**src/rtl/demux_1_to_3_fifo.sv**
```systemverilog
// Routes one input word stream to three 2-entry channel FIFOs selected by `select`.
// Optional build macro DEMUX_ERR_COUNT_EN adds a saturating dropped-word counter port.
module demux_1_to_3_fifo #(
    parameter int WIDTH = 16
) (
    input  logic             clock,
    input  logic             reset,
    input  logic [WIDTH-1:0] data_in,
    input  logic [1:0]       select,
    input  logic             valid_in,
    output logic             ready_out,
    output logic [WIDTH-1:0] data_out0,
    output logic [WIDTH-1:0] data_out1,
    output logic [WIDTH-1:0] data_out2,
    output logic             valid_out0,
    output logic             valid_out1,
    output logic             valid_out2,
    input  logic             ready_in0,
    input  logic             ready_in1,
    input  logic             ready_in2,
    output logic             erro,
    output logic             vazio
`ifdef DEMUX_ERR_COUNT_EN
    ,
    output logic [7:0]       err_count
`endif
);

    logic [WIDTH-1:0] mem_q   [3][2];
    logic [WIDTH-1:0] mem_d   [3][2];
    logic [WIDTH-1:0] dout_q  [3];
    logic [WIDTH-1:0] dout_d  [3];
    logic [1:0]       count_q [3];
    logic [1:0]       count_d [3];
    logic             wptr_q  [3];
    logic             wptr_d  [3];
    logic             rptr_q  [3];
    logic             rptr_d  [3];
    logic             erro_q;
    logic             erro_d;
    logic [2:0]       rd_req_s;
    logic [2:0]       wr_s;
    logic [2:0]       rd_s;
    logic             accept_s;
    logic             drop_s;

    assign rd_req_s = {ready_in2, ready_in1, ready_in0};
    assign accept_s = valid_in & ready_out;
    assign drop_s   = accept_s & (select == 2'b11);

    // Acceptance: invalid selects are always taken (and dropped); a full FIFO blocks even if it is being read.
    always_comb begin
        ready_out = 1'b0;
        case (select)
            2'b00:   ready_out = (count_q[0] != 2'd2);
            2'b01:   ready_out = (count_q[1] != 2'd2);
            2'b10:   ready_out = (count_q[2] != 2'd2);
            2'b11:   ready_out = 1'b1;
            default: ready_out = 1'b0;
        endcase
    end

    // Per-channel FIFO next state; the output register holds the post-edge head, or the last head once empty.
    always_comb begin
        mem_d   = mem_q;
        dout_d  = dout_q;
        count_d = count_q;
        wptr_d  = wptr_q;
        rptr_d  = rptr_q;
        wr_s    = 3'b000;
        rd_s    = 3'b000;
        for (int i = 0; i < 3; i++) begin
            wr_s[i] = accept_s & (select == 2'(i));
            rd_s[i] = (count_q[i] != 2'd0) & rd_req_s[i];
            if (wr_s[i]) begin
                mem_d[i][wptr_q[i]] = data_in;
            end else begin
                mem_d[i][wptr_q[i]] = mem_q[i][wptr_q[i]];
            end
            wptr_d[i]  = wptr_q[i] ^ wr_s[i];
            rptr_d[i]  = rptr_q[i] ^ rd_s[i];
            count_d[i] = count_q[i] + {1'b0, wr_s[i]} - {1'b0, rd_s[i]};
            if (count_d[i] != 2'd0) begin
                dout_d[i] = mem_d[i][rptr_d[i]];
            end else begin
                dout_d[i] = dout_q[i];
            end
        end
    end

    // Sticky flag for words dropped because of the invalid select code.
    always_comb begin
        if (drop_s) begin
            erro_d = 1'b1;
        end else begin
            erro_d = erro_q;
        end
    end

    // State registers; reset empties every FIFO and clears storage immediately.
    always_ff @(posedge clock or posedge reset) begin
        if (reset) begin
            for (int i = 0; i < 3; i++) begin
                mem_q[i][0] <= {WIDTH{1'b0}};
                mem_q[i][1] <= {WIDTH{1'b0}};
                dout_q[i]   <= {WIDTH{1'b0}};
                count_q[i]  <= 2'd0;
                wptr_q[i]   <= 1'b0;
                rptr_q[i]   <= 1'b0;
            end
            erro_q <= 1'b0;
        end else begin
            mem_q   <= mem_d;
            dout_q  <= dout_d;
            count_q <= count_d;
            wptr_q  <= wptr_d;
            rptr_q  <= rptr_d;
            erro_q  <= erro_d;
        end
    end

`ifdef DEMUX_ERR_COUNT_EN
    logic [7:0] err_cnt_q;
    logic [7:0] err_cnt_d;

    // Dropped-word counter saturates rather than wrapping.
    always_comb begin
        if (drop_s && (err_cnt_q != 8'hFF)) begin
            err_cnt_d = err_cnt_q + 8'd1;
        end else begin
            err_cnt_d = err_cnt_q;
        end
    end

    // Dropped-word counter register.
    always_ff @(posedge clock or posedge reset) begin
        if (reset) begin
            err_cnt_q <= 8'd0;
        end else begin
            err_cnt_q <= err_cnt_d;
        end
    end

    assign err_count = err_cnt_q;
`endif

    assign data_out0  = dout_q[0];
    assign data_out1  = dout_q[1];
    assign data_out2  = dout_q[2];
    assign valid_out0 = (count_q[0] != 2'd0);
    assign valid_out1 = (count_q[1] != 2'd0);
    assign valid_out2 = (count_q[2] != 2'd0);
    assign erro       = erro_q;
    assign vazio      = (count_q[0] == 2'd0) && (count_q[1] == 2'd0) && (count_q[2] == 2'd0);

endmodule

```
**config.mk**
```make
export PLATFORM = ihp-sg13g2
export DESIGN_NAME = demux_1_to_3_fifo
export DESIGN_NICKNAME = d
export VERILOG_FILES = /design/src/rtl/demux_1_to_3_fifo.sv
export SDC_FILE = /design/constraint.sdc
export NUM_CORES = 1
export LEC_CHECK = 0
export BUFFER_PORTS_ARGS = -buffer_cell sg13g2_buf_2
export CAP_MARGIN = 20
export CORE_MARGIN = 20
export CORE_UTILIZATION = 42
export CTS_BUF_LIST = sg13g2_buf_16
export CTS_CLUSTER_DIAMETER = 40
export DETAILED_ROUTE_END_ITERATION = 10
export GPL_TIMING_DRIVEN = 0
export PLACE_DENSITY_LB_ADDON = 0.1
export SLEW_MARGIN = 20
export SYNTH_ARGS = -nofsm -noshare
export SYNTH_HDL_FRONTEND = slang
export SYNTH_SLANG_ARGS = --single-unit
```
**constraint.sdc**
```tcl
create_clock -name clock -period 4 [get_ports clock]
set_input_delay 0.8 -clock clock [delete_from_list [all_inputs] [get_ports clock]]
set_output_delay 0.8 -clock clock [all_outputs]
set_load 0.005 [all_outputs]
```
**ihp-sg13g2_excerpts/config.mk**
```make
# Excerpt of ihp-sg13g2/config.mk
# The design's config.mk overrides what is set with ?=.
export DONT_USE_CELLS += \
sg13g2_lgcp_1 \
sg13g2_sighold \
sg13g2_slgcp_1 \
sg13g2_dfrbp_2
export MIN_ROUTING_LAYER    ?= Metal2
export MAX_ROUTING_LAYER    ?= Metal5
```
**ihp-sg13g2_excerpts/tech.lef**
```lef
# Excerpt of ihp-sg13g2/lef/sg13g2_tech.lef
LAYER Metal2
  TYPE ROUTING ;
  DIRECTION VERTICAL ;
  PITCH 0.48 ;
  WIDTH 0.20 ;
END Metal2
LAYER Metal3
  TYPE ROUTING ;
  DIRECTION HORIZONTAL ;
  PITCH 0.42 ;
  WIDTH 0.20 ;
END Metal3
LAYER Metal4
  TYPE ROUTING ;
  DIRECTION VERTICAL ;
  PITCH 0.48 ;
  WIDTH 0.20 ;
END Metal4
LAYER Metal5
  TYPE ROUTING ;
  DIRECTION HORIZONTAL ;
  PITCH 0.42 ;
  WIDTH 0.20 ;
END Metal5
# Excerpt of ihp-sg13g2/lef/sg13g2_stdcell.lef
SITE CoreSite
  CLASS CORE ;
  SIZE 0.48 BY 3.78 ;
END CoreSite
```
**ihp-sg13g2_excerpts/setRC.tcl**
```tcl
# Excerpt of ihp-sg13g2/setRC.tcl
# kohm/um and pF/um, for estimates until the routed wires are extracted.
set_layer_rc -layer Metal2 -resistance 2.53519E-03 -capacitance 1.69121E-04
set_layer_rc -layer Metal3 -resistance 1.54329E-03 -capacitance 1.82832E-04
set_layer_rc -layer Metal4 -resistance 6.31424E-04 -capacitance 1.66454E-04
set_layer_rc -layer Metal5 -resistance 6.84051E-04 -capacitance 8.57431E-05
set_wire_rc -signal -resistance 2.07259E-03 -capacitance 1.73072E-04
set_wire_rc -clock -resistance 2.48603E-03 -capacitance 1.44812E-04
```
**ihp-sg13g2_excerpts/cells.lib**
```liberty
/* An excerpt, not the whole library; the values are those that the flow read. Cells: for some kinds
   of gate, the type with the most instances after synthesis (run 1). Some cells of the worst setup
   path after layout (run 1) are included. Some of that path's arcs have their delay table, with
   only the index points near the path's slews and loads. Of an arc's conditions, only those that
   set its delay on the path are kept. Everything else is left out. */
/* ihp-sg13g2/lib/sg13g2_stdcell_typ_1p20V_25C.lib */
library (sg13g2_stdcell_typ_1p20V_25C) {
  delay_model : table_lookup;
  capacitive_load_unit (1,pf);
  leakage_power_unit : "1pW";
  time_unit : "1ns";
  voltage_unit : "1V";
  nom_temperature : 25;
  nom_voltage : 1.2;
  operating_conditions (sg13g2_stdcell_typ_1p20V_25C) {
    process : 1;
    temperature : 25;
    voltage : 1.2;
  }
  lu_table_template (TIMING_DELAY_7x7ds1) {
    variable_1 : input_net_transition;
    variable_2 : total_output_net_capacitance;
  }
  cell (sg13g2_a22oi_1) {
    area : 10.8486;
    pin (Y) {
      direction : "output";
      function : "!((A1*A2)+(B1*B2))";
      timing () {
        related_pin : "A2";
        timing_sense : negative_unate;
        timing_type : combinational;
        when : "(A1 * B1)";
        cell_fall (TIMING_DELAY_7x7ds1) {
          index_1 ("0.0186, 0.0966");
          index_2 ("0.001, 0.0234");
          values ( \
            "0.0483823, 0.143352", \
            "0.0785711, 0.180684" \
          );
        }
      }
    }
    pin (A1) {
      direction : "input";
      capacitance : 0.00310361;
    }
    pin (A2) {
      direction : "input";
      capacitance : 0.00309569;
    }
    pin (B1) {
      direction : "input";
      capacitance : 0.00303787;
    }
    pin (B2) {
      direction : "input";
      capacitance : 0.00301539;
    }
  }
  cell (sg13g2_buf_2) {
    area : 9.072;
    pin (X) {
      direction : "output";
      function : "A";
      timing () {
        related_pin : "A";
        timing_sense : positive_unate;
        timing_type : combinational;
        cell_rise (TIMING_DELAY_7x7ds1) {
          index_1 ("0.0186, 0.0966");
          index_2 ("0.001, 0.0468");
          values ( \
            "0.0560683, 0.126202", \
            "0.0935084, 0.164723" \
          );
        }
      }
    }
    pin (A) {
      direction : "input";
      capacitance : 0.00261926;
    }
  }
  cell (sg13g2_buf_8) {
    area : 23.5872;
    pin (X) {
      direction : "output";
      function : "A";
      timing () {
        related_pin : "A";
        timing_sense : positive_unate;
        timing_type : combinational;
        cell_rise (TIMING_DELAY_7x7ds1) {
          index_1 ("0.0186, 0.0966");
          index_2 ("0.001, 0.1872");
          values ( \
            "0.0558704, 0.128711", \
            "0.0936785, 0.167695" \
          );
        }
      }
    }
    pin (A) {
      direction : "input";
      capacitance : 0.00856578;
    }
  }
  cell (sg13g2_dfrbpq_1) {
    area : 48.9888;
    cell_leakage_power : 510.516;
    pin (Q) {
      direction : "output";
      function : "IQ";
    }
    pin (CLK) {
      direction : "input";
      capacitance : 0.00276968;
    }
    pin (D) {
      direction : "input";
      capacitance : 0.00141962;
    }
    pin (RESET_B) {
      direction : "input";
      capacitance : 0.00508666;
    }
    ff (IQ,IQN) {
      clear : "RESET_B'";
      clocked_on : "CLK";
      next_state : "D";
    }
  }
  cell (sg13g2_inv_1) {
    area : 5.4432;
    cell_leakage_power : 63.0032;
    pin (Y) {
      direction : "output";
      function : "!(A)";
    }
    pin (A) {
      direction : "input";
      capacitance : 0.00286745;
    }
  }
  cell (sg13g2_mux2_1) {
    area : 18.144;
    cell_leakage_power : 246.339;
    pin (X) {
      direction : "output";
      function : "(!S*A0)+(S*A1)";
    }
    pin (A0) {
      direction : "input";
      capacitance : 0.00278055;
    }
    pin (A1) {
      direction : "input";
      capacitance : 0.00288461;
    }
    pin (S) {
      direction : "input";
      capacitance : 0.00505031;
    }
  }
  cell (sg13g2_nand2_1) {
    area : 7.2576;
    pin (Y) {
      direction : "output";
      function : "!(A*B)";
      timing () {
        related_pin : "A";
        timing_sense : negative_unate;
        timing_type : combinational;
        cell_fall (TIMING_DELAY_7x7ds1) {
          index_1 ("0.0186, 0.0966, 0.174");
          index_2 ("0.001, 0.0234, 0.039");
          values ( \
            "0.0301493, 0.124142, 0.187883", \
            "0.0529312, 0.165599, 0.230177", \
            "0.0657727, 0.201198, 0.27019" \
          );
        }
      }
    }
    pin (A) {
      direction : "input";
      capacitance : 0.00288593;
    }
    pin (B) {
      direction : "input";
      capacitance : 0.00297812;
    }
  }
  cell (sg13g2_o21ai_1) {
    area : 9.072;
    cell_leakage_power : 126.64;
    pin (Y) {
      direction : "output";
      function : "!((A1+A2)*B1)";
      timing () {
        related_pin : "B1";
        timing_sense : negative_unate;
        timing_type : combinational;
        when : "(!A1 * A2)";
        cell_rise (TIMING_DELAY_7x7ds1) {
          index_1 ("0.0186, 0.0966");
          index_2 ("0.001, 0.0234");
          values ( \
            "0.0262113, 0.103863", \
            "0.049992, 0.147256" \
          );
        }
      }
    }
    pin (A1) {
      direction : "input";
      capacitance : 0.00337155;
    }
    pin (A2) {
      direction : "input";
      capacitance : 0.0033406;
    }
    pin (B1) {
      direction : "input";
      capacitance : 0.00320963;
    }
  }
}
```
# After elaboration in Yosys (flattened, before gate mapping)
# Cells that the tools add are included.
# word_totals
register_bits	157
input_bits	24
output_inout_bits	54
word_cells	109
# classes
addsub	6
n_lt_le_gt_ge	9
eq_ne	6
muxes	34
bitwise	20
reduce_logical	15
# op_table
operator	n
16-bit two-way mux	21
32-bit bitwise mux	6
32-bit two-way mux	3
16-bit demux with 1-bit select	3
2-bit greater-or-equal comparator, second input constant	6
1-bit NOT with 2-bit output	6
2-bit nonzero test	6
1-bit bitwise AND	8
2-bit zero test	4
2-bit by 1-bit adder with 2-bit output	3
2-bit by 1-bit < comparator with 1-bit output, second input constant	3
2-bit != test, second input constant	3
2-bit by 1-bit subtractor with 2-bit output	3
1-bit bitwise XOR	6
1-bit logical AND	5
2-bit equality test, second input constant	2
1-bit case mux with 4 select lines	1
2-bit by 1-bit equality test with 1-bit output, second input constant	1

# Logic depth before layout (Yosys ltp)
# Gate-level depths: netlist (run 1).
# depth
ltp_word	10
ltp_mapped	9
depth_no_buf	6

# Worst setup path after synthesis (run 1)
# OpenSTA, ideal clock, no wires.
# synth_timing
path_kind	input to output
from	in select[1]
to	out ready_out
t_arrival_ps	1038
t_required_ps	3200
path_slack_ps	2162
cell_stages	3
path_buffers	1
path_cell_list	buf_8 o21ai_1 a22oi_1
# synth_between
elab_chain_len	2
elab_cells_between_ends	5
cone_classes	eq/ne (3); mux (1); reduce/logical (1)
# synth_rtl
item	line	rtl
start: declaration	9	input logic [1:0] select,
2-bit equality test (tied with other cells)	54	case (select)
1-bit case mux with 4 select lines *	54	
end: declaration	11	output logic ready_out,
# Every way passes the cells marked *; elsewhere a longest branch is shown, timed or not.

# Final worst setup path (run 1)
# Ends and elaborated chain as after synthesis.

# Use of the excerpt's cells after synthesis (run 1)
# synth_cells_by_type
cell_type	n	total_area_um2
dfrbpq_1	157	7691.2
mux2_1	76	1378.9
o21ai_1	65	589.7
inv_1	59	321.1
a22oi_1	51	553.3
buf_8	15	353.8
buf_2	4	36.3
nand2_1	4	29.0
other types (25)	95	1380.8
all cells	526	12334.2

# Cell delays on the worst setup path of the routed design (run 1)
# Loads are pin plus wire capacitance. Wire resistance can move a delay away from a plain table lookup.
# layout_launch
path_kind	input to output
input_arrival_ns	0.8000
# layout_path_arcs
cell_type	pins	edge_in_out	input_wire_delay_ns	input_transition_ns	output_load_pF	cell_delay_ns
buf_2	A to X	rise to rise	0.0000	0.0001	0.0143	0.0674
buf_8	A to X	rise to rise	0.0002	0.0388	0.0135	0.0705
buf_1	A to X	rise to rise	0.0002	0.0211	0.0376	0.1557
nand2_1	A to Y	rise to fall	0.0003	0.1582	0.0041	0.0811
o21ai_1	B1 to Y	fall to rise	0.0000	0.0584	0.0041	0.0504
a22oi_1	A2 to Y	rise to fall	0.0000	0.0835	0.0032	0.0835
buf_2	A to X	fall to fall	0.0000	0.0756	0.0087	0.0980
# layout_path_end
t_arrival_ns	1.4074
t_required_ns	3.2000
path_slack_ns	1.7926

==> impl_metrics.prom, run 1 <==
# TYPE chip_impl_metric gauge
chip_impl_metric{name="route.detailed.drc",unit=""} 0
chip_impl_metric{name="placed_cell_area",unit="sq um"} 13300
chip_impl_metric{name="grt_pass1_vias",unit=""} 4961
chip_impl_info{name="final_common_cell",value="dfrbpq_1"} 1
chip_impl_metric{name="die-width",unit="um"} 211
chip_impl_info{name="path_delay_family",value="buffers and inverters"} 1
chip_impl_metric{name="worst-path-max-fanout",unit=""} 8
chip_impl_metric{name="clock_tree.htree_level_count",unit=""} 5
chip_impl_metric{name="placementRows",unit=""} 44
chip_impl_metric{name="cts-buffers-inserted",unit=""} 49
chip_impl_metric{name="timing.max_slew.rel_slack",unit=""} 0.866
chip_impl_info{name="timing.setup.critical_path_class",value="input pin to output pin"} 1
chip_impl_metric{name="syn-num-nets",unit=""} 550
chip_impl_metric{name="synth_area_per_cell",unit="sq um"} 23.5
chip_impl_info{name="clock-root-buffer",value="buf_16"} 1
chip_impl_info{name="end_kind",value="output pin"} 1
chip_impl_metric{name="worst_path_setup_slack_after_routing",unit="ns"} 1.79
chip_impl_metric{name="die_area",unit="sq um"} 44700
chip_impl_metric{name="post-layout-total-power",unit="mW"} 6.46
chip_impl_metric{name="power_density",unit="nW/um^2"} 415
chip_impl_metric{name="worst_pin_slew",unit="ns"} 0.337
chip_impl_metric{name="initial_core_util",unit=""} 0.434
chip_impl_metric{name="layout_worst_path_cycle_share",unit=""} 0.552
chip_impl_info{name="hold_removal_path_class",value="flip-flop to flip-flop"} 1
chip_impl_metric{name="ir_worst_vdd",unit="uV"} 3980
chip_impl_metric{name="synth_cell_type_count",unit=""} 33
chip_impl_info{name="rsz0062_at_grt",value="false"} 1
chip_impl_info{name="cp-start-kind",value="input pin"} 1
chip_impl_metric{name="setup_failing_eps_final",unit=""} 0
chip_impl_info{name="failing_checks",value="fanout limit"} 1
chip_impl_info{name="yosysTopAreaCell",value="dfrbpq_1"} 1
chip_impl_metric{name="largest_net_degree_at_the_start_of_global_routing",unit=""} 17
chip_impl_metric{name="preCtsSetupSlack",unit="ns"} 1.53
chip_impl_info{name="synth_top_cells_by_area",value="dfrbpq_1, mux2_1, o21ai_1"} 1
chip_impl_info{name="crit_slowest_cell",value="buf_1"} 1
chip_impl_metric{name="max_clock_buf_depth",unit=""} 3
chip_impl_metric{name="die_y",unit="um"} 211
chip_impl_metric{name="yosys_warnings",unit=""} 1
chip_impl_metric{name="vias",unit=""} 4465
chip_impl_info{name="most_common_cell_on_crit_path",value="buf_2"} 1
chip_impl_info{name="mostFrequentLayoutCells",value="dfrbpq_1, buf_2, mux2_1"} 1
chip_impl_metric{name="drt-vias-per-instance",unit=""} 6.41
chip_impl_metric{name="worst_path_largest_cell_delay",unit="ns"} 0.16
chip_impl_metric{name="drv_slew",unit=""} 0
chip_impl_metric{name="fin_skew",unit="ns"} 0.0195
chip_impl_info{name="ys.flop_type",value="dfrbpq_1"} 1
chip_impl_metric{name="numPortBuffers",unit=""} 73
chip_impl_metric{name="design.core.area",unit="sq um"} 28400
chip_impl_metric{name="worstPathBufferInverterCount",unit=""} 4
chip_impl_metric{name="global_route_wire_length_before_repair",unit="um"} 35300
chip_impl_metric{name="synth_top_area_frac",unit=""} 0.624
chip_impl_info{name="tritoncts",value="built"} 1
chip_impl_metric{name="postSynthRegisterBits",unit=""} 157
chip_impl_metric{name="grt_overflow",unit=""} 0
chip_impl_metric{name="drt_wl_total",unit="um"} 23100
chip_impl_metric{name="layout_min_cycle_time",unit="ns"} 2.21
chip_impl_metric{name="fanout_violations",unit=""} 1
chip_impl_metric{name="drtPass1Iterations",unit=""} 4
chip_impl_metric{name="antenna_cells_inserted",unit=""} 0
chip_impl_metric{name="clock_latency_of_the_later_clocked_register_in_the_worst_skew_pair",unit="ns"} 0.29
chip_impl_info{name="worstPathCellList",value="buf_2, buf_8, buf_1, nand2_1, o21ai_1, a22oi_1, buf_2"} 1
chip_impl_metric{name="detailedPlacementHpwl",unit="um"} 17000
chip_impl_metric{name="fin_nets",unit=""} 720
chip_impl_metric{name="io_pins",unit=""} 78
chip_impl_metric{name="drt_iter0_drc",unit=""} 164
chip_impl_metric{name="postLayoutCellArea",unit="sq um"} 15600
chip_impl_metric{name="area_growth_syn_to_layout",unit="%"} 26.2
chip_impl_metric{name="antenna_violating_nets_post_route",unit=""} 0
chip_impl_metric{name="tritoncts_num_sinks",unit=""} 157
chip_impl_metric{name="detail_route.wl_per_cell",unit="um"} 33.1
chip_impl_metric{name="yosysSeqAreaShare",unit=""} 0.624
chip_impl_metric{name="total_leakage_power",unit="nW"} 956
chip_impl_metric{name="finalHoldViolCount",unit=""} 0
chip_impl_metric{name="post_route_cells_drive_above_1_share",unit=""} 0.281
chip_impl_metric{name="gpl.final_weighted_congestion",unit=""} 0.500
chip_impl_metric{name="gr-usage-all-layers",unit=""} 0.0696
chip_impl_metric{name="number_of_antenna_violations_at_the_first_check_in_global_routing",unit=""} 0
chip_impl_metric{name="crit_arrival",unit="ns"} 1.41
chip_impl_metric{name="final.fill_count",unit=""} 1426
chip_impl_info{name="status",value="finished, violations left"} 1
chip_impl_metric{name="cts-hold-fix-buffers",unit=""} 0
chip_impl_metric{name="postCtsResizedCells",unit=""} 0
chip_impl_metric{name="synth_area",unit="sq um"} 12300
chip_impl_metric{name="netlist_instances",unit=""} 526
chip_impl_metric{name="cts.reportedPaths.clkPinSlew",unit="ns"} 0.02
chip_impl_metric{name="cts_post_setup_buffers_inserted",unit=""} 0
chip_impl_metric{name="critical_path_required",unit="ns"} 3.20
chip_impl_metric{name="maxCapViolations",unit=""} 0
chip_impl_metric{name="timing.fmax",unit="GHz"} 0.453
chip_impl_metric{name="tap_cells",unit=""} 0
## metal layers
metal | wire [um] | track usage | up-vias
Metal1 | - | - | 2311
Metal2 | 11800 | 0.166 | 2100
Metal3 | 11000 | 0.118 | 54
Metal4 | 270 | 0 | 0
Metal5 | 0 | 0 | -
## synthesized netlist by cell type, types with 4 or more instances
cell type    n
a21oi_1      4
a22oi_1     51
buf_2        4
buf_4        9
buf_8       15
dfrbpq_1   157
inv_1       59
mux2_1      76
mux2_2      20
nand2_1      4
nand2b_1     7
nor2_1       6
nor2_2       4
nor3_2      12
o21ai_1     65
## state kept, by name, indices dropped and copies added, names as in the netlist
register and cells:
count_q 6, data_out0 16, data_out1 16, data_out2 16, erro 1, mem_q 96, rptr_q 3, wptr_q 3
## kinds of logic after synthesis
group | Yosys count | synth area share
xor gates and xnor gates | 3 | 0.00353
and+or+nand+nor | 53 | 0.0485
buffers and inverters | 95 | 0.0822
muxes | 96 | 0.144
AOI/OAI and AO/OA | 122 | 0.0980
DFF | 157 | 0.624
## area by class of cell
| class | instances | area [sq um] | area share |
|---|---|---|---|
| inverters | 61 | 336 | 0.0216 |
| repair buffers | 119 | 996 | 0.0640 |
| clock inverters | 3 | 16.3 | 0.00105 |
| flip-flops and latches | 157 | 7690 | 0.494 |
| plain buffers | 34 | 679 | 0.0436 |
| multi-input cells | 274 | 3630 | 0.233 |
| clock buffers | 49 | 2220 | 0.143 |
## path summary, 6_finish.rpt
path                                            from                         to  slack, ns  depth (start not counted)
worst max-delay path                       select[1]                  ready_out       1.79                          7
max in group asynchronous                      reset  data_out1[14]$_DFFE_PP0P_       2.27                          6
worst min-delay path                erro$_DFFE_PP0P_           erro$_DFFE_PP0P_       0.29                          1
min in group asynchronous                      reset        mem_q[84]$_DFF_PP0_       1.08                          4
worst min register to register      erro$_DFFE_PP0P_           erro$_DFFE_PP0P_       0.29                          1
worst max register to register  count_q[5]$_DFF_PP0_  data_out0[11]$_DFFE_PP0P_       2.16                         10
## power by group
group	internal (mW)	switching, mW
registers	3.00	0.140
clock network	1.77	0.619
logic	0.493	0.437
## stage by stage
step | TNS, ns | instances | utilization | hold slack (ns)
after floorplan | 0 | 526 | - | 0.271
after global placement | -110.39 | 599 | 0.457 | 0.273
after detailed placement | 0 | 645 | 0.469 | 0.279
after CTS | 0 | 697 | 0.548 | 0.287
after global routing | 0 | 697 | 0.548 | 0.309
final | 0 | 697 | 0.548 | 0.286
## worst reg2reg max path: stages (launching register included)
cell	delay, ns
dfrbpq_1	0.20
buf_16	0.09
buf_1	0.13
nor2b_1	0.13
nor4_1	0.22
buf_4	0.22
buf_8	0.10
buf_1	0.22
mux2_1	0.23
a22oi_1	0.10
o21ai_1	0.07
Note: power is estimated with default switching activity, not from simulation.
==> run 2, diff against run 1 <==
Settings changed: ABC_AREA from default to 1.
Clock period 4 ns to 1.8 ns, I/O delays scaled along.
==> run 2 against run 1 <==
  * The flow still finishes with violations (fanout limit)
  * Final area rose by 12%
  * Sequential cell count did not move
  * Hold slack got worse by 0.010 ns
  * Sequential power rose by 140%
  * Area after synthesis rose by 6.5%
  * Sequential share of layout area fell by 5.4 points
==> impl_metrics.prom, run 2 <==
# TYPE chip_impl_metric gauge
chip_impl_info{name="synth_top_cells_by_area",value="dfrbpq_1, nand2_1, o21ai_1"} 1
chip_impl_metric{name="crit_arrival",unit="ns"} 1.94
chip_impl_metric{name="fin_skew",unit="ns"} 0.00618
chip_impl_metric{name="ir_worst_vdd",unit="uV"} 46300
chip_impl_metric{name="die_area",unit="sq um"} 47000
chip_impl_metric{name="design.core.area",unit="sq um"} 30700
chip_impl_metric{name="post_route_cells_drive_above_1_share",unit=""} 0.281
chip_impl_metric{name="cts.reportedPaths.clkPinSlew",unit="ns"} 0.02
chip_impl_metric{name="critical_path_required",unit="ns"} 1.97
chip_impl_metric{name="route.detailed.drc",unit=""} 0
chip_impl_metric{name="layout_worst_path_cycle_share",unit=""} 0.982
chip_impl_metric{name="antenna_cells_inserted",unit=""} 0
chip_impl_metric{name="number_of_antenna_violations_at_the_first_check_in_global_routing",unit=""} 0
chip_impl_metric{name="yosysSeqAreaShare",unit=""} 0.586
chip_impl_info{name="cp-start-kind",value="flip-flop"} 1
chip_impl_metric{name="clock_tree.htree_level_count",unit=""} 5
chip_impl_metric{name="io_pins",unit=""} 78
chip_impl_info{name="timing.setup.critical_path_class",value="flip-flop to flip-flop"} 1
chip_impl_metric{name="grt_pass1_vias",unit=""} 6199
chip_impl_metric{name="final_core_utilization",unit=""} 0.570
chip_impl_info{name="worst_r2r_startpoint",value="count_q[1]$_DFF_PP0_"} 1
chip_impl_metric{name="drt_iter0_drc",unit=""} 270
chip_impl_metric{name="whs",unit="ns"} 0.276
chip_impl_metric{name="netlist_instances",unit=""} 773
chip_impl_metric{name="tap_cells",unit=""} 0
chip_impl_metric{name="power_density",unit="nW/um^2"} 1050
chip_impl_metric{name="total_leakage_power",unit="nW"} 971
chip_impl_metric{name="worst_pin_slew",unit="ns"} 0.253
chip_impl_metric{name="setup_failing_eps_final",unit=""} 0
chip_impl_info{name="hp-start",value="select[0]"} 1
chip_impl_metric{name="yosys_warnings",unit=""} 1
chip_impl_info{name="post_synth_most_frequent_cells",value="nand2_1, dfrbpq_1, o21ai_1"} 1
chip_impl_info{name="hold_path_end",value="erro$_DFFE_PP0P_"} 1
chip_impl_info{name="final_common_cell",value="nand2_1"} 1
chip_impl_metric{name="syn-num-nets",unit=""} 797
chip_impl_metric{name="detail_route.wl_per_cell",unit="um"} 26.9
chip_impl_info{name="status",value="finished, violations left"} 1
chip_impl_metric{name="stdcell_count",unit=""} 1019
chip_impl_info{name="tritoncts",value="built"} 1
chip_impl_info{name="end_kind",value="flip-flop"} 1
chip_impl_metric{name="postSynthRegisterBits",unit=""} 157
chip_impl_info{name="clock-root-buffer",value="buf_16"} 1
chip_impl_metric{name="drtPass1Iterations",unit=""} 4
chip_impl_metric{name="grt_overflow",unit=""} 0
chip_impl_metric{name="setup.reg_to_reg.worst_slack",unit="ns"} 0.03
chip_impl_metric{name="numPortBuffers",unit=""} 75
chip_impl_metric{name="post-place-cells",unit=""} 914
chip_impl_metric{name="tritoncts_num_sinks",unit=""} 157
chip_impl_metric{name="initial_core_util",unit=""} 0.428
chip_impl_metric{name="gr-usage-all-layers",unit=""} 0.0770
chip_impl_metric{name="max_clock_buf_depth",unit=""} 3
chip_impl_metric{name="timing.fmax",unit="GHz"} 0.566
chip_impl_metric{name="worst-path-max-fanout",unit=""} 8
chip_impl_metric{name="post-layout-total-power",unit="mW"} 18.5
chip_impl_metric{name="drt-vias-per-instance",unit=""} 5.82
chip_impl_info{name="ys.flop_type",value="dfrbpq_1"} 1
chip_impl_metric{name="largest_register_ffs",unit=""} 96
chip_impl_metric{name="global_route_wire_length_before_repair",unit="um"} 41900
chip_impl_metric{name="layout_min_cycle_time",unit="ns"} 1.77
chip_impl_metric{name="worst_reg2reg_path_length_in_cells",unit=""} 17
chip_impl_metric{name="antenna_violating_nets_post_route",unit=""} 0
chip_impl_metric{name="worst_hold_path.num_cells",unit=""} 3
chip_impl_metric{name="timing.max_slew.rel_slack",unit=""} 0.899
chip_impl_metric{name="cts-hold-fix-buffers",unit=""} 0
chip_impl_info{name="reg2reg_to",value="data_out1[15]$_DFFE_PP0P_"} 1
chip_impl_metric{name="gpl.final_weighted_congestion",unit=""} 0.543
chip_impl_metric{name="finalHoldViolCount",unit=""} 0
chip_impl_info{name="yosysMostFrequentCell",value="nand2_1"} 1
chip_impl_metric{name="synth_top_area_frac",unit=""} 0.586
chip_impl_metric{name="fanout_violations",unit=""} 1
chip_impl_info{name="max_flop_register",value="mem_q"} 1
chip_impl_info{name="hold_removal_path_class",value="input pin to flip-flop"} 1
chip_impl_metric{name="final.fill_count",unit=""} 1653
chip_impl_metric{name="largest_net_degree_at_the_start_of_global_routing",unit=""} 17
chip_impl_metric{name="clock_latency_of_the_later_clocked_register_in_the_worst_skew_pair",unit="ns"} 0.29
chip_impl_info{name="rsz0062_at_grt",value="true"} 1
chip_impl_metric{name="maxCapViolations",unit=""} 0
chip_impl_metric{name="finalSetupTns",unit="ns"} 0
chip_impl_metric{name="detailedPlacementHpwl",unit="um"} 20500
chip_impl_metric{name="placementRows",unit=""} 46
chip_impl_metric{name="area_growth_syn_to_layout",unit="%"} 33.3
chip_impl_metric{name="fin_nets",unit=""} 1042
chip_impl_info{name="mostFrequentLayoutCells",value="nand2_1, dfrbpq_1, buf_2"} 1
chip_impl_metric{name="die-width",unit="um"} 217
chip_impl_metric{name="drv_slew",unit=""} 0
chip_impl_metric{name="cts-buffers-inserted",unit=""} 49
chip_impl_metric{name="synth_area",unit="sq um"} 13100
chip_impl_metric{name="vias",unit=""} 5933
chip_impl_info{name="failing_checks",value="fanout limit"} 1
chip_impl_metric{name="drt_wl_total",unit="um"} 27500
chip_impl_metric{name="synth_area_per_cell",unit="sq um"} 17.0
chip_impl_info{name="yosysTopAreaCell",value="dfrbpq_1"} 1
chip_impl_metric{name="synth_cell_type_count",unit=""} 25
chip_impl_metric{name="die_y",unit="um"} 217
## run 2: cell types whose count changed after synthesis, moves of 25 or more
cell	previous run	this run
nand2_1	4	277
mux2_1	76	16
nand2_2	0	57
nand3_1	1	58
a22oi_1	51	0
o21ai_1	65	96
inv_1	59	34
## run 2: through the flow
stage	setup slack (ns)	instance area, sq um
after floorplan	0.0240	13100
after CTS	-0.00169	16800
final	0.0318	17500
after global routing	-0.0971	17500
after detailed placement	-0.661	14300
after global placement	-0.243	13800
## run 2: worst max path at each step
stage / from / end / slack (ns) / depth (start not counted)
6_report: count_q[1]$_DFF_PP0_ / data_out1[15]$_DFFE_PP0P_ / 0.03 / 17
5_1_grt: count_q[1]$_DFF_PP0_ / data_out1[3]$_DFFE_PP0P_ / -0.1 / 18
4_1_cts: count_q[5]$_DFF_PP0_ / data_out1[3]$_DFFE_PP0P_ / -0.002 / 19
3_5_place_dp: select[0] / data_out2[2]$_DFFE_PP0P_ / -0.66 / 18
3_3_place_gp: select[0] / data_out2[4]$_DFFE_PP0P_ / -0.24 / 16
2_1_floorplan: select[0] / data_out2[0]$_DFFE_PP0P_ / 0.02 / 16
## run 2: area by class of cell
| class | instances | area, sq um | area share |
|---|---|---|---|
| plain buffers | 41 | 615 | 0.0351 |
| repair buffers | 197 | 1990 | 0.114 |
| clock buffers | 49 | 2220 | 0.127 |
| inverters | 35 | 214 | 0.0122 |
| clock inverters | 3 | 16.3 | 0.000933 |
| flip-flops and latches | 157 | 7690 | 0.440 |
| multi-input cells | 537 | 4760 | 0.272 |
## run 2: kinds of logic (layout without fill, tap and decap cells)
group / after synthesis / in the layout / share of synthesized area
AOI/OAI and AO/OA: 99 / 99 / 0.0684
xor gates and xnor gates: 8 / 8 / 0.00884
muxes: 16 / 16 / 0.0221
DFF: 157 / 157 / 0.586
buffers and inverters: 79 / 325 / 0.0591
and+or+nand+nor: 414 / 414 / 0.256
## run 2: worst max-delay path: stages, from the launching register on
cell      delay, ns
dfrbpq_2       0.20
nand3_1        0.08
nand2_1        0.09
nand2_2        0.04
nand3_1        0.11
buf_1          0.11
nor2b_2        0.11
nand3_1        0.15
buf_1          0.10
nand3_1        0.05
nand2_2        0.06
buf_8          0.08
buf_8          0.08
nand3_1        0.04
buf_4          0.11
buf_1          0.13
nand2_1        0.08
nand2_1        0.04
## run 2: power by group
part	switching (mW)	internal (mW)	total, mW
clock	1.40	3.94	5.34
sequential	0.373	7.12	7.49
combinational	2.93	2.71	5.64
total	4.70	13.8	18.5
## run 2: what timing repair did
item                       CTS  global route
pin swaps                   14            30
setup buffers               17            42
resized for setup           47            73
setup endpoints to repair   51            54
hold endpoints to repair     0             0
## run 2: metal layers
metal / vias up / track usage / routed length [um]
Metal1: 3103 / - / -
Metal2: 2760 / 0.188 / 14300
Metal3: 70 / 0.125 / 12600
Metal4: 0 / 0.00187 / 545
Metal5: - / 0 / 0
==> run 3, diff against run 2 <==
Settings changed: CAP_MARGIN 20 to default, SLEW_MARGIN 20 to default.
Clock period 1.8 ns to 1.4 ns, I/O delays scaled along.
==> run 3 against run 2 <==
  * The run ends with fanout limit, setup timing unresolved
  * Critical path depth decreased by 2
  * Global-route usage grew 0.42 points
  * Register-to-register slack worse by 0.37 ns
  * Critical path type unchanged
  * Critical endpoint is now data_out1[11]$_DFFE_PP0P_
  * Sequential share of layout area shrank 4.3 points
  * Clock skew rose by 0.013 ns
  * Hold slack got worse by 0.073 ns
==> impl_metrics.prom, run 3 (synthesized netlist as in run 2, its figures left out) <==
# TYPE chip_impl_metric gauge
chip_impl_metric{name="routedLengthmetal2",unit="um"} 16300
chip_impl_metric{name="post-layout-total-power",unit="mW"} 25.0
chip_impl_metric{name="drt-vias-per-instance",unit=""} 5.77
chip_impl_metric{name="detail_route.wl_per_cell",unit="um"} 27.9
chip_impl_metric{name="max_clock_buf_depth",unit=""} 3
chip_impl_metric{name="grt_pass1_vias",unit=""} 6445
chip_impl_metric{name="antenna_cells_inserted",unit=""} 0
chip_impl_metric{name="number_of_antenna_violations_at_the_first_check_in_global_routing",unit=""} 0
chip_impl_metric{name="post-place-cells",unit=""} 913
chip_impl_info{name="failing_checks",value="fanout limit, setup timing"} 1
chip_impl_metric{name="timing.max_slew.rel_slack",unit=""} 0.899
chip_impl_metric{name="cts.reportedPaths.clkPinSlew",unit="ns"} 0.02
chip_impl_metric{name="largest_register_ffs",unit=""} 96
chip_impl_metric{name="multi_input_area",unit="sq um"} 5040
chip_impl_metric{name="power_density",unit="nW/um^2"} 1290
chip_impl_metric{name="fanout_violations",unit=""} 1
chip_impl_metric{name="die_area",unit="sq um"} 47000
chip_impl_metric{name="cts-hold-fix-buffers",unit=""} 0
chip_impl_info{name="timing.setup.critical_path_class",value="flip-flop to flip-flop"} 1
chip_impl_metric{name="vias",unit=""} 6187
chip_impl_metric{name="worst-path-max-fanout",unit=""} 8
chip_impl_metric{name="drtPass1Iterations",unit=""} 4
chip_impl_info{name="cp-start-kind",value="flip-flop"} 1
chip_impl_info{name="final_common_cell",value="nand2_1"} 1
chip_impl_metric{name="layout_min_cycle_time",unit="ns"} 1.74
chip_impl_metric{name="die-width",unit="um"} 217
chip_impl_info{name="mostFrequentLayoutCells",value="nand2_1, dfrbpq_1, nand2_2"} 1
chip_impl_info{name="clock-root-buffer",value="buf_16"} 1
chip_impl_metric{name="tap_cells",unit=""} 0
chip_impl_info{name="hold_removal_path_class",value="input pin to flip-flop"} 1
chip_impl_metric{name="routed-wl-metal4",unit="um"} 583
chip_impl_info{name="rsz0062_at_grt",value="true"} 1
chip_impl_metric{name="stdcell_count",unit=""} 1072
chip_impl_info{name="max_flop_register",value="mem_q"} 1
chip_impl_metric{name="layout_worst_path_cycle_share",unit=""} 1.24
chip_impl_metric{name="clock_latency_of_the_later_clocked_register_in_the_worst_skew_pair",unit="ns"} 0.30
chip_impl_info{name="end_kind",value="flip-flop"} 1
chip_impl_metric{name="fin_skew",unit="ns"} 0.0189
chip_impl_metric{name="crit_arrival",unit="ns"} 1.91
chip_impl_metric{name="finalHoldViolCount",unit=""} 0
chip_impl_metric{name="tritoncts_num_sinks",unit=""} 157
chip_impl_metric{name="ir_worst_vdd",unit="uV"} 17400
chip_impl_metric{name="global_route_wire_length_before_repair",unit="um"} 44200
chip_impl_metric{name="post_route_cells_drive_above_1_share",unit=""} 0.371
chip_impl_metric{name="worst_pin_slew",unit="ns"} 0.254
chip_impl_info{name="tritoncts",value="built"} 1
chip_impl_metric{name="grt_overflow",unit=""} 0
chip_impl_metric{name="drt_iter0_drc",unit=""} 252
chip_impl_metric{name="timing.fmax",unit="GHz"} 0.574
chip_impl_metric{name="die_y",unit="um"} 217
chip_impl_metric{name="placementRows",unit=""} 46
chip_impl_metric{name="detailedPlacementHpwl",unit="um"} 20300
chip_impl_metric{name="area_growth_syn_to_layout",unit="%"} 47.7
chip_impl_info{name="status",value="finished, violations left"} 1
chip_impl_metric{name="setup_failing_eps_final",unit=""} 131
chip_impl_metric{name="maxCapViolations",unit=""} 0
chip_impl_metric{name="initial_core_util",unit=""} 0.428
chip_impl_metric{name="cts-buffers-inserted",unit=""} 49
chip_impl_metric{name="largest_net_degree_at_the_start_of_global_routing",unit=""} 17
chip_impl_metric{name="final.fill_count",unit=""} 1446
chip_impl_metric{name="io_pins",unit=""} 78
chip_impl_metric{name="antenna_violating_nets_post_route",unit=""} 0
chip_impl_metric{name="clock_tree.htree_level_count",unit=""} 5
chip_impl_metric{name="fin_nets",unit=""} 1095
chip_impl_metric{name="gr-usage-all-layers",unit=""} 0.0812
chip_impl_metric{name="dr_wl_metal3",unit="um"} 13000
chip_impl_metric{name="design.core.area",unit="sq um"} 30700
chip_impl_metric{name="drv_slew",unit=""} 0
chip_impl_metric{name="route.detailed.drc",unit=""} 0
chip_impl_metric{name="final-seq-area",unit="sq um"} 7700
chip_impl_metric{name="drt_wl_total",unit="um"} 29900
chip_impl_metric{name="total_leakage_power",unit="nW"} 916
chip_impl_metric{name="worst_path_setup_slack_after_routing",unit="ns"} -0.341
chip_impl_metric{name="critical_path_required",unit="ns"} 1.57
chip_impl_metric{name="numPortBuffers",unit=""} 75
chip_impl_metric{name="gpl.final_weighted_congestion",unit=""} 0.555
## run 3: cell types whose count changed in the layout (fill, tap and decap cells not counted), moves of 7 or more
cell     before  now
buf_8        22   34
nand2_1     256  184
inv_1        33   26
inv_4         1    8
buf_2       103   95
nand2_2      78  150
buf_1        93  120
buf_16       55   82
## run 3: critical path: stages, from the launching register on
cell and delay, ns:
dfrbpq_2 0.20, nand3_1 0.07, nand2_1 0.07, nand2_2 0.04, nand3_1 0.13, buf_1 0.11
nor3_2 0.17, nand2b_1 0.15, buf_8 0.12, buf_16 0.08, buf_16 0.07, o21ai_1 0.15
nand2_1 0.13, nand2_2 0.06, nand2_2 0.04, nand2_1 0.03
## run 3: what timing repair did
action / in CTS / in global routing
setup endpoints to repair: 148 / 150
setup buffers: 99 / 36
resized for setup: 182 / 105
cloned: 0 / 0
pin swaps: 55 / 51
## run 3: area by class of cell
cell class              instances  share of cell area
multi-input cells             537               0.260
plain buffers                  39              0.0531
flip-flops and latches        157               0.397
inverters                      35              0.0130
clock buffers                  49               0.115
repair buffers                252               0.161
clock inverters                 3            0.000842
## run 3: power breakdown
| group | internal, mW | switching, mW |
|---|---|---|
| Sequential | 9.16 | 0.534 |
| Clock | 5.07 | 1.78 |
| Combinational | 4.25 | 4.21 |
## run 3: path summary, 6_finish.rpt
kind	slack, ns	from	endpoint	depth (start not counted)
worst max-delay path	-0.34	count_q[1]$_DFF_PP0_	data_out1[11]$_DFFE_PP0P_	15
worst min-delay path	0.20	select[0]	erro$_DFFE_PP0P_	3
worst max register to register	-0.34	count_q[1]$_DFF_PP0_	data_out1[11]$_DFFE_PP0P_	15
worst min register to register	0.29	mem_q[14]$_DFF_PP0_	mem_q[14]$_DFF_PP0_	2
max in group asynchronous	0.41	reset	data_out1[2]$_DFFE_PP0P_	5
min in group asynchronous	0.42	reset	wptr_q[2]$_DFF_PP0_	3
## run 3: stage by stage
step | setup slack, ns | util | hold slack [ns] | setup TNS (ns) | area [sq um]
finish | -0.341 | 0.631 | 0.203 | -19.64 | 19400
global route | -0.503 | 0.631 | 0.209 | -36.31 | 19400
CTS | -0.264 | 0.602 | 0.176 | -14.08 | 18500
detailed placement | -0.974 | 0.471 | 0.282 | -66.25 | 14500
global placement | -0.566 | 0.456 | 0.277 | -59.02 | 14000
floorplan | -0.292 | - | 0.271 | -12.51 | 13300
## run 3: metal layers
layer / part of all wire / vias up / track usage
Metal5: 0 / - / 0
Metal1: - / 3213 / -
Metal2: 0.55 / 2881 / 0.201
Metal4: 0.020 / 0 / 0
Metal3: 0.43 / 93 / 0.132
